<file path="src/rtl/mem_access_stage.sv">
// MEM stage of the 64-bit RISC-V core: one load/store per instruction over a req/ack port.
// Optional build macro MEM_MISALIGN_TRAP_EN adds a natural-alignment check and the outMisaligned port.
module mem_access_stage #(
    parameter int BUS_DATA_WIDTH = 64
) (
    input  logic                      clk,
    input  logic                      resetN,
    input  logic                      inValid,
    input  logic [BUS_DATA_WIDTH-1:0] inResult,
    input  logic [BUS_DATA_WIDTH-1:0] inDataReg2,
    input  logic [2:0]                inLoadType,
    input  logic [1:0]                inStoreType,
    input  logic                      inMemRead,
    input  logic                      inMemWrite,
    input  logic                      inMemOrReg,
    input  logic                      inRegWrite,
    input  logic [4:0]                inDestRegister,
    output logic                      outStall,
    output logic                      outMemReq,
    output logic                      outMemWe,
    output logic [BUS_DATA_WIDTH-1:0] outMemAddr,
    output logic [BUS_DATA_WIDTH-1:0] outMemWData,
    output logic [7:0]                outMemByteEn,
    input  logic                      inMemAck,
    input  logic [BUS_DATA_WIDTH-1:0] inMemRData,
`ifdef MEM_MISALIGN_TRAP_EN
    output logic                      outMisaligned,
`endif
    output logic                      outValid,
    output logic                      outRegWrite,
    output logic                      outMemOrReg,
    output logic [4:0]                outDestRegister,
    output logic [BUS_DATA_WIDTH-1:0] outLoadData,
    output logic [BUS_DATA_WIDTH-1:0] outAluResult,
    output logic [BUS_DATA_WIDTH-1:0] outResultMem
);

    localparam int W = BUS_DATA_WIDTH;

    typedef enum logic {IDLE, WAIT} state_t;

    state_t         state, state_next;
    logic           is_load, mem_op, misaligned, start, trap, done, wb_valid;
    logic [1:0]     size;
    logic [2:0]     offset, base;
    logic [7:0]     size_mask, byte_en;
    logic [W-1:0]   wdata, shifted, load_value;
    logic [2:0]     load_type_q, base_q;

    // Access size is 0..3 (byte..doubleword); a load also asserting memWrite stays a load.
    always_comb begin
        // NOTE: every always_comb output gets a default first, so no path can infer a latch.
        is_load   = inMemRead;
        mem_op    = inMemRead | inMemWrite;
        size      = is_load ? inLoadType[1:0] : inStoreType;
        offset    = inResult[2:0];
        base      = 3'd0;
        size_mask = 8'hFF;
        case (size)
            2'd0: begin base = offset;                 size_mask = 8'h01; end
            2'd1: begin base = {offset[2:1], 1'b0};    size_mask = 8'h03; end
            2'd2: begin base = {offset[2], 2'b00};     size_mask = 8'h0F; end
            default: begin base = 3'd0;                size_mask = 8'hFF; end
        endcase
        byte_en = size_mask << base;
        wdata   = inDataReg2 << {base, 3'b000};
`ifdef MEM_MISALIGN_TRAP_EN
        case (size)
            2'd1:    misaligned = offset[0];
            2'd2:    misaligned = |offset[1:0];
            2'd3:    misaligned = |offset;
            default: misaligned = 1'b0;
        endcase
`else
        misaligned = 1'b0;
`endif
    end

    always_comb begin
        state_next = state;
        outStall   = 1'b0;
        start      = 1'b0;
        trap       = 1'b0;
        done       = 1'b0;
        case (state)
            IDLE: begin
                if (inValid && mem_op) begin
                    if (misaligned) begin
                        trap = 1'b1;
                    end else begin
                        outStall   = 1'b1;
                        start      = 1'b1;
                        state_next = WAIT;
                    end
                end
            end
            WAIT: begin
                outStall = !inMemAck;
                if (inMemAck) begin
                    done       = 1'b1;
                    state_next = IDLE;
                end
            end
            default: state_next = IDLE;
        endcase
        wb_valid = ((state == IDLE) && inValid && !start) || done;
    end

    // Returned doubleword is shifted down to the captured lane, then sized and extended.
    always_comb begin
        shifted = inMemRData >> {base_q, 3'b000};
        case (load_type_q)
            3'b000:  load_value = {{(W-8){shifted[7]}}, shifted[7:0]};
            3'b001:  load_value = {{(W-16){shifted[15]}}, shifted[15:0]};
            3'b010:  load_value = {{(W-32){shifted[31]}}, shifted[31:0]};
            3'b011:  load_value = shifted;
            3'b100:  load_value = {{(W-8){1'b0}}, shifted[7:0]};
            3'b101:  load_value = {{(W-16){1'b0}}, shifted[15:0]};
            3'b110:  load_value = {{(W-32){1'b0}}, shifted[31:0]};
            default: load_value = '0;
        endcase
    end

    always_ff @(posedge clk) begin
        // NOTE: sequential state uses non-blocking assignments so every register samples pre-edge values.
        if (!resetN) begin
            state           <= IDLE;
            outMemReq       <= 1'b0;
            outMemWe        <= 1'b0;
            outMemAddr      <= '0;
            outMemWData     <= '0;
            outMemByteEn    <= '0;
            load_type_q     <= '0;
            base_q          <= '0;
            outValid        <= 1'b0;
            outRegWrite     <= 1'b0;
            outMemOrReg     <= 1'b0;
            outDestRegister <= '0;
            outLoadData     <= '0;
            outAluResult    <= '0;
`ifdef MEM_MISALIGN_TRAP_EN
            outMisaligned   <= 1'b0;
`endif
        end else begin
            state <= state_next;
            if (start) begin
                outMemReq    <= 1'b1;
                outMemWe     <= !is_load;
                outMemAddr   <= {inResult[W-1:3], 3'b000};
                outMemWData  <= wdata;
                outMemByteEn <= byte_en;
                load_type_q  <= inLoadType;
                base_q       <= base;
            end else if (done) begin
                outMemReq <= 1'b0;
            end
            // EX holds its inputs stable while stalled, so they are still valid on the ack edge.
            outValid        <= wb_valid;
            outRegWrite     <= wb_valid && inValid && inRegWrite && !trap;
            outMemOrReg     <= inMemOrReg;
            outDestRegister <= inDestRegister;
            outAluResult    <= inResult;
            outLoadData     <= (done && !outMemWe) ? load_value : '0;
`ifdef MEM_MISALIGN_TRAP_EN
            outMisaligned   <= trap;
`endif
        end
    end

    assign outResultMem = outMemOrReg ? outLoadData : outAluResult;

endmodule

</file>
<file path="config.mk">
export PLATFORM = ihp-sg13g2
export DESIGN_NAME = mem_access_stage
export DESIGN_NICKNAME = d
export VERILOG_FILES = /design/src/rtl/mem_access_stage.sv
export SDC_FILE = /design/constraint.sdc
export NUM_CORES = 1
export LEC_CHECK = 0
export BUFFER_PORTS_ARGS = -buffer_cell sg13g2_buf_4
export CAP_MARGIN = 20
export CORE_MARGIN = 25
export CORE_UTILIZATION = 52
export DETAILED_ROUTE_END_ITERATION = 8
export GPL_ROUTABILITY_DRIVEN = 0
export GPL_TIMING_DRIVEN = 1
export HOLD_SLACK_MARGIN = 0.08
export PLACE_DENSITY = 0.82
export SLEW_MARGIN = 0
export SYNTH_ARGS = -nofsm -noshare
export SYNTH_HDL_FRONTEND = slang
export SYNTH_SLANG_ARGS = --single-unit
</file>
<file path="constraint.sdc">
create_clock -name clk -period 1.6 [get_ports clk]
set_clock_uncertainty 0.05 [all_clocks]
set_input_delay 0.24 -clock clk [delete_from_list [all_inputs] [get_ports clk]]
set_output_delay 0.24 -clock clk [all_outputs]
set_load 0.02 [all_outputs]
</file>
==> impl_results.md, run 1 <==
- Status: complete, no violations
- Slew @ Worst Pin: 0.441 ns
- Routed Antenna Nets: 0
- Core ar.: 50,100 µm²
- Total Power: 0.0190 W
- Cells after Synth: 1,427
- Min cycle time layout: 1.58 ns
- CP max FO: 7
- Worst-Skew Late Latency: 0.31 ns
- Hold EP: outLoadData[62]
- PnR worst setup slack: 0.0195 ns
- Root Buffer: buf_8
- Vias in the first global route: 14,700
- Die X-Extent: 275 µm
- Seq/Total Area, Yosys: 51.5%
- Post-layout util: 80.6%
- Worst Hold Path Cells: 3
- WP data arrival: 1.70 ns
- Nets: 2,681
- Worst R2R Setup Slack: 0.06 ns
- Final antenna diode count: 0
- Routed WL per cell: 37.8 µm
- Count of input and output buffers: 545
- Largest net degree at the start of global routing: 9
- Syn_area_per_cell: 18.5 µm²
- Worst hold start: inMemRData[62]
- Starting Density: 52.7%
- Hold Fails Final Rpt: 0
- Synthesized flop and latch total: 278
- CP endpoint kind: register
- H-tree depth: 3
- First-pass GRT wire length: 130 mm
- Clock buffer depth: 3
- Iteration-0 DRC Markers: 1,283
- All-Layer GR Usage: 15.5%
- Core Rows: 59
- Peak supply drop: 0.00754 V
- Top Ports: 549
- Area growth from synthesis to layout: 52.8%
- Endpoints failing setup: 0
- RR Startpoint: base_q[0]
- Max Transition Viols Final: 0
- Routed length on Metal4: 6.39 mm
- Relative slew margins: 82.4%
- Placed insts: 2,338
- Die area: 75,900 µm²
- Routed wire length: 93.5 mm
- Initial antenna violation count: 0
- Die Span Y: 275 µm
- Post-synthesis cell area: 26,400 µm²
- Clock buffer count from CTS: 44
- Clk sinks: 278
- Synth unique cells: 33
- Static leakage: 1010 nW
- Via count: 15,200
- CTS clock-pin slew for the worst setup and hold paths: 0.03 ns
- Startpoint types: input pin
- Crit Reg-Reg Endpoint: outLoadData[11]
- DR WL Metal3: 38.5 mm
- TritonCTS clock tree: built
- GRT Residual Overflow: 0
- Metal2 wire length: 48.5 mm
- Tapcell count: 0
- Initial DRT Pass Iterations: 5
- Highest clock rate: 633 MHz
- Final non-filler cell total: 2,475
- Final Hold Slack: 0.109 ns
- Final HPWL DP: 73.1 mm
- Final critical-path share of the clock period: 98.8%
- FF-to-FF path depth: 6
- Pwr Density: 470 nW/µm²
- Share of cells above drive strength 1: 28.3%
- Yosys warning count: 1
- Max-fanout violation count: 0
- Worst hold path class: input pin to register
- DP Worst Slack: 0.00602 ns
- Data required, critical path: 1.71 ns
- Drt drc: 0
- Kind of critical path: input pin to register
- Max cap viols: 0
- DR vias/cell: 6.16
-- layer usage --
metal / global-route usage, % / share of wire, %
Metal3: 22.4 / 41
Metal4: 0.872 / 6.8
Metal5: 0 / 0.063
Metal2: 40.7 / 52
-- stage by stage --
stage	TNS, ns	instance area [µm²]
2_1_floorplan	0	28500
5_1_grt	-0.00135	40400
3_5_place_dp	0	36900
4_1_cts	0	40300
6_report	0	40400
3_3_place_gp	0	36900
-- worst max path at each step --
stage | slack, ns | end | start | cells past startpoint
floorplan | 0.21 | outLoadData[34] | base_q[1] | 10
global placement | 0.07 | outMemWData[60] | inMemRead | 8
detailed placement | 0.006 | outLoadData[20] | base_q[1] | 9
CTS | 0.01 | outLoadData[41] | base_q[1] | 9
global route | -0.001 | outLoadData[35] | base_q[1] | 8
finish | 0.02 | outMemWData[34] | inResult[2] | 9
-- layout make-up --
cell class / instances / area (µm²)
tie cells: 281 / 2040
clock inverters: 1 / 7.26
clock buffers: 49 / 2030
inverters: 16 / 87.1
repair buffers: 849 / 11300
flip-flops and latches: 278 / 13600
fillers: 1826 / 9720
multi-input cells: 1001 / 11300
-- logic make-up after synthesis --
group	synth area share, %
AO/OA/AOI/OAI	13.1
buffers and inverters	5.58
flip-flops	51.5
multiplexers	15.3
other	0.0549
AND/OR/NAND/NOR	14.5
-- placed cells by master, fill, tap and decap left out, types with 58 or more instances in the layout --
master / count
and2_1: 104
dlygate4sd3_1: 83
a21oi_1: 151
nor2_1: 58
a22oi_1: 83
dfrbpq_1: 277
buf_1: 157
tiehi: 278
buf_4: 553
mux2_1: 187
nand2_1: 199
-- timing repair --
item,4_1_cts,5_1_grt
endpoints found under the hold margin,146,0
gates resized for setup,2,9
hold buffers,83,0
pin swaps,0,3
endpoints found under the setup margin,4,64
setup buffers,0,4
-- Yosys cell counts (all sizes together) --
cell    count  area (µm²)
buf       130        1390
or4         2        29.0
nor2       63         472
nand2b      6        54.4
dfrbpq    278       13600
a22oi      83         900
or3         5        63.5
nand2     199        1440
nor3        9         103
mux2      187        3390
tielo       1        7.26
inv        16        87.1
or2        26         236
and2      104         943
a221oi     16         232
nand3      14         127
a21oi     181        1810
tiehi       1        7.26
o21ai      57         517
nor4        2        21.8
nand4       4        43.5
and3        8         102
nand3b      3        38.1
mux4       17         648
nor2b      15         143
-- state kept, by name, indices dropped and copies added, names as in the netlist --
| register | cells |
|---|---|
| outMemWe | 1 |
| outMemByteEn | 8 |
| load_type_q | 3 |
| outValid | 1 |
| outLoadData | 64 |
| outDestRegister | 5 |
| outMemReq | 1 |
| base_q | 3 |
| outMemAddr | 61 |
| outMemWData | 64 |
| state | 1 |
| outAluResult | 64 |
| outMemOrReg | 1 |
| outRegWrite | 1 |
-- worst max-delay path, cell delays in order --
cell           delay [ns]
dlygate4sd3_1        0.40
buf_4                0.11
nand3_1              0.04
buf_2                0.15
buf_1                0.16
nand2_1              0.13
nor2_1               0.23
a22oi_1              0.14
a21oi_1              0.11
-- power by group --
part / total, W / internal (W) / switching (W)
clock: 0.00619 / 0.00403 / 0.00216
combinational: 0.00279 / 0.00136 / 0.00143
sequential: 0.00999 / 0.00982 / 0.000169
Note: power is estimated with default switching activity, not from simulation.
==> run 2, diff against run 1 <==
--- a/constraint.sdc
+++ b/constraint.sdc
@@ -4,2 +4,2 @@
 set_output_delay 0.24 -clock clk [all_outputs]
-set_load 0.02 [all_outputs]
+set_load 0.1 [all_outputs]
==> run 2 against run 1 <==
  * Core utilization up 0.36 points
  * Routed wire length down 1.2%
  * Cell count down 0.61%
  * Sequential power about the same
  * Final area up 0.45%
  * Critical path type unchanged
  * Largest cell class unchanged
==> impl_results.md, run 2 (synthesized netlist as in run 1, its figures left out) <==
- Worst hold path class: input pin to register
- Top Ports: 549 (unchanged)
- Metal2 Usage GRT: 40.1% (-0.65 points)
- Routed WL per cell: 37.6 µm (-0.55%)
- Core Rows: 59 (unchanged)
- Final antenna diode count: 0 (unchanged)
- Max-fanout violation count: 0 (unchanged)
- Highest clock rate: 635 MHz (+0.39%)
- Clk sinks: 278 (unchanged)
- RSZ-0062 raised after global routing: no
- WP data arrival: 1.69 ns (about the same)
- Top Registers: outAluResult x64, outLoadData x64, outMemWData x64
- Slew @ Worst Pin: 0.402 ns (-0.0387 ns)
- Critical Path Max Stage Delay: 0.38 ns (-0.02 ns)
- DR vias/cell: 6.08 (-1.2%)
- Vias in the first global route: 14,700 (-0.20%)
- Multi-input gate area: 11,400 µm² (+0.93%)
- Root Buffer: buf_8
- Clock buffer depth: 3 (unchanged)
- Min cycle time layout: 1.57 ns (-0.00610 ns)
- CP dominant cell by count: buf_4
- Routed Antenna Nets: 0 (unchanged)
- GRT Metal4 Usage: 1.27% (+0.39 points)
- CP cell instances: dlygate4sd3_1 > buf_4 > and3_1 > nor3_1 > buf_1 > buf_4 > a22oi_1 > o21ai_1
- CP max FO: 8 (+1)
- All-Layer GR Usage: 15.4% (-0.081 points)
- Peak supply drop: 0.0244 V (+220%)
- Routed wire length: 92.4 mm (-1.2%)
- Initial antenna violation count: 0 (unchanged)
- Register area: 13,600 µm² (unchanged)
- Status: complete, no violations
- Iteration-0 DRC Markers: 1,360 (+6.0%)
- Drt drc: 0 (unchanged)
- Initial DRT Pass Iterations: 5 (unchanged)
- Max cap viols: 0 (unchanged)
- Kind of critical path: input pin to register
- Die Span Y: 275 µm (unchanged)
- Final HPWL DP: 73.6 mm (+0.64%)
- Worst Path Buf+Inv: 4 (unchanged)
- Startpoint types: input pin
- Placed insts: 2,323 (-0.64%)
- Endpoints failing setup: 0 (unchanged)
- Die area: 75,900 µm² (unchanged)
- GRT Residual Overflow: 0 (unchanged)
- Most frequent cells in the layout: buf_4 (557), tiehi (278), dfrbpq_1 (277)
- Pwr Density: 498 nW/µm² (+6.0%)
- Via count: 15,000 (-1.8%)
- Final critical-path share of the clock period: 98.4% (-0.38 points)
- Max Transition Viols Final: 0 (unchanged)
- Nets: 2,666 (-0.56%)
- Hold Fails Final Rpt: 0 (unchanged)
- Count of input and output buffers: 545 (unchanged)
- Final non-filler cell total: 2,460 (-0.61%)
- CP endpoint kind: register
- CTS clock-pin slew for the worst setup and hold paths: 0.03 ns (about the same)
- H-tree depth: 3 (unchanged)
- Slowest cell on crit path: dlygate4sd3_1
- Die X-Extent: 275 µm (unchanged)
- Static leakage: 1010 nW (-0.11%)
- First-pass GRT wire length: 130 mm (-0.28%)
- Area growth from synthesis to layout: 53.5%
- TritonCTS clock tree: built
- Most common cell after layout, fill and taps aside: buf_4
- Tapcell count: 0 (unchanged)
- Top delay family on crit path: buffers and inverters
- Worst-Skew Late Latency: 0.31 ns (about the same)
- Fillers: 1,817 (-0.49%)
- Layer with the highest usage: Metal2
- Core ar.: 50,100 µm² (unchanged)
- Share of cells above drive strength 1: 30.8% (+2.5 points)
- Total Power: 0.0202 W (+6.4%)
- Data required, critical path: 1.71 ns (about the same)
- Starting Density: 52.7% (unchanged)
- Metal3 GRT Util: 22.3% (-0.084 points)
- Largest net degree at the start of global routing: 9 (unchanged)
- Relative slew margins: 84.0% (+1.5 points)
- Final Hold Slack: 0.104 ns (-0.00505 ns)
- Clock buffer count from CTS: 44 (unchanged)
==> run 2: cell count changes in the layout (fill, tap and decap cells not counted) <==
cell           delta
buf_2            -13
buf_16            +1
nor2_2            -1
dlygate4sd3_1     +3
buf_8             +7
mux2_1           -60
buf_1            -17
buf_4             +4
nor2_1            +1
mux2_2           +60
==> run 2: through the flow <==
| step | util, % | setup slack, ns | area (µm²) | setup TNS, ns |
|---|---|---|---|---|
| after floorplan | - | 0.0274 | 28600 | 0 |
| after global placement | 74.0 | 0.0281 | 37100 | 0 |
| after detailed placement | 74.0 | -0.00728 | 37100 | -0.0111 |
| after CTS | 80.8 | 0.0164 | 40500 | 0 |
| after global routing | 81.0 | 0.00937 | 40600 | 0 |
| final | 81.0 | 0.0256 | 40600 | 0 |
==> run 2: final timing paths <==
path,to,slack (ns),from,cells past startpoint
max,outMemWData[62],0.03,inResult[2],8
min,outMemWData[40],0.10,resetN,3
max reg2reg,outLoadData[19],0.07,base_q[1],9
min reg2reg,outMemAddr[48],0.25,outMemAddr[48],2
==> run 2: final cells by class <==
type	instances	area share, %
timing repair buffer	834	28.0
multi-input combinational	1001	28.2
clock inverter	1	0.0179
tie	281	5.03
clock buffer	49	5.00
sequential	278	33.6
inverter	16	0.215
==> run 2: power by group <==
part           internal, W  switching, W  total, W
clock network      0.00403       0.00211   0.00615
registers          0.00982      0.000163   0.00999
logic              0.00141       0.00264   0.00406
==> run 2: routing by layer <==
layer	routed length (µm)	part of all wire, %	vias to the layer above
Metal5	17	0.018	-
Metal4	6220	6.7	6
Metal3	38100	41	785
Metal2	48100	52	7150
Metal1	-	-	7022
==> run 2: worst min-delay path: cells and delay by family <==
kind,cells,cell delay [ns]
buf+inv,1,0.09
compound gates,2,0.08
==> run 2: repair_timing <==
action                                 CTS  global route
setup endpoints to repair               64            31
hold buffers                            85             1
setup buffers                            0             1
gates resized for setup                  1             3
endpoints found under the hold margin  148             1
==> run 3, diff against run 2 <==
REMOVE_ABC_BUFFERS = 1   (was default)
TNS_END_PERCENT = 5   (was default)
==> run 3 against run 2 <==
  * Register-to-register slack gained 0.03 ns
  * Sequential power is essentially flat
  * Power shrank 0.26%
  * Critical endpoint is now outLoadData[53]
  * Largest power group unchanged
==> impl_results.md, run 3 (synthesized netlist as in run 1, its figures left out) <==
- Via count: 14,700 (-2.1%)
- Kind of critical path: input pin to register
- Routed Antenna Nets: 0 (unchanged)
- Startpoint types: input pin
- Count of input and output buffers: 545 (unchanged)
- Metal2 wire length: 43.6 mm (-9.4%)
- Final Hold Slack: 0.108 ns (+0.00358 ns)
- Critical Path Max Stage Delay: 0.39 ns (about the same)
- Slowest cell on crit path: dlygate4sd3_1
- Relative slew margins: 85.7% (+1.7 points)
- Initial antenna violation count: 0 (unchanged)
- CP max FO: 8 (unchanged)
- CP dominant cell by count: mux2_1
- Most frequent cells in the layout: buf_4 (556), tiehi (278), dfrbpq_1 (277)
- CP cell instances: dlygate4sd3_1 > buf_4 > mux2_1 > mux2_1 > o21ai_1 > or4_1 > nor2b_2 > buf_2 > buf_8 > a21oi_2
- Hold Fails Final Rpt: 0 (unchanged)
- Total Power: 0.0201 W (-0.26%)
- Post-layout util: 80.4% (-0.58 points)
- Core ar.: 50,100 µm² (unchanged)
- Clock buffer count from CTS: 44 (unchanged)
- Endpoints failing setup: 0 (unchanged)
- Routed wire length: 89.0 mm (-3.7%)
- Final antenna diode count: 0 (unchanged)
- Core Rows: 59 (unchanged)
- Highest clock rate: 635 MHz (about the same)
- Fillers: 1,836 (+1.0%)
- All-Layer GR Usage: 14.8% (-0.63 points)
- Final HPWL DP: 71.9 mm (-2.3%)
- Max Transition Viols Final: 0 (unchanged)
- Final critical-path share of the clock period: 98.5% (about the same)
- GRT Residual Overflow: 0 (unchanged)
- Die area: 75,900 µm² (unchanged)
- First-pass GRT wire length: 125 mm (-3.9%)
- Die Span Y: 275 µm (unchanged)
- Dpl cell area: 36,800 µm² (-0.69%)
- Root Buffer: buf_8
- Tapcell count: 0 (unchanged)
- Die X-Extent: 275 µm (unchanged)
- Routed WL per cell: 36.2 µm (-3.6%)
- Data required, critical path: 1.73 ns (+0.02 ns)
- Worst hold path class: input pin to register
- Max cap viols: 0 (unchanged)
- H-tree depth: 3 (unchanged)
- CP endpoint kind: register
- Top Ports: 549 (unchanged)
- DR vias/cell: 5.96 (-2.0%)
- WP data arrival: 1.70 ns (about the same)
- Min cycle time layout: 1.58 ns (+0.000853 ns)
- Worst-Skew Late Latency: 0.30 ns (about the same)
- Share of cells above drive strength 1: 28.5% (-2.3 points)
- Vias in the first global route: 14,500 (-1.3%)
- Static leakage: 1020 nW (+1.0%)
- TritonCTS clock tree: built
- Finished layout cell area: 40,300 µm² (-0.71%)
- Most common cell after layout, fill and taps aside: buf_4
- Clk sinks: 278 (unchanged)
- Max layer used: Metal5
- Peak supply drop: 0.0125 V (-49%)
- Clock buffer depth: 3 (unchanged)
- Starting Density: 52.7% (unchanged)
- Nets: 2,664 (-0.075%)
- Max-fanout violation count: 0 (unchanged)
- Status: complete, no violations
- Top Registers: outAluResult x64, outLoadData x64, outMemWData x64
- Area growth from synthesis to layout: 52.4%
- Routed length on Metal4: 5.07 mm (-18%)
- CTS clock-pin slew for the worst setup and hold paths: 0.03 ns (about the same)
- DR WL Metal3: 40.3 mm (+5.8%)
- Slew @ Worst Pin: 0.359 ns (-0.0428 ns)
- Largest net degree at the start of global routing: 9 (unchanged)
- Setup TNS: 0 ns (unchanged)
- Pwr Density: 500 nW/µm² (+0.45%)
- RSZ-0062 raised after global routing: no
- Iteration-0 DRC Markers: 1,013 (-26%)
- Initial DRT Pass Iterations: 4 (-1)
- Drt drc: 0 (unchanged)
## run 3: cell types whose count changed in the layout (fill, tap and decap cells not counted), sizes merged
cell and change:
dlygate4sd3 -3, buf +1
## run 3: timing repair
item | CTS | global route
hold buffers | 82 | 1
setup endpoints to repair | 7 | 35
endpoints found under the hold margin | 141 | 1
gates resized for setup | 4 | 8
setup buffers | 0 | 2
## run 3: worst paths after layout
path / start / endpoint / slack (ns) / cells past startpoint
setup / recovery: inMemRData[63] / outLoadData[53] / 0.02 / 10
hold / removal: inMemRData[62] / outLoadData[62] / 0.11 / 3
setup reg to reg: base_q[0] / outLoadData[3] / 0.10 / 6
hold reg to reg: outMemAddr[58] / outMemAddr[58] / 0.25 / 2
## run 3: layer usage
| metal | track usage [%] | vias to the layer above |
|---|---|---|
| Metal1 | - | 7008 |
| Metal2 | 35.7 | 6967 |
| Metal3 | 23.8 | 666 |
| Metal4 | 0.877 | 9 |
| Metal5 | 0 | - |
## run 3: area by class of cell
| class | instances | area [µm²] | area share, % |
|---|---|---|---|
| timing repair buffer | 832 | 11200 | 27.7 |
| clock inverter | 1 | 7.26 | 0.0180 |
| multi-input combinational | 1001 | 11300 | 28.1 |
| tie | 281 | 2040 | 5.06 |
| sequential | 278 | 13600 | 33.8 |
| inverter | 16 | 87.1 | 0.216 |
| clock buffer | 49 | 2030 | 5.03 |
## run 3: power breakdown
group          switching [W]  internal [W]
sequential          0.000163       0.00982
combinational        0.00260       0.00137
clock                0.00215       0.00403
total                0.00491        0.0152
## run 3: per-stage QoR
stage	setup slack, ns	cells
floorplan	-2.01	1576
global placement	0.0375	2323
detailed placement	-0.0449	2323
CTS	0.0217	2455
global route	0.00123	2458
finish	0.0247	2458
## run 3: critical path, delay by kind of cell
family	cells	cell delay, ns
buffers and inverters	4	0.74
multiplexers	2	0.30
AO/OA/AOI/OAI	2	0.16
AND/OR/NAND/NOR	2	0.27
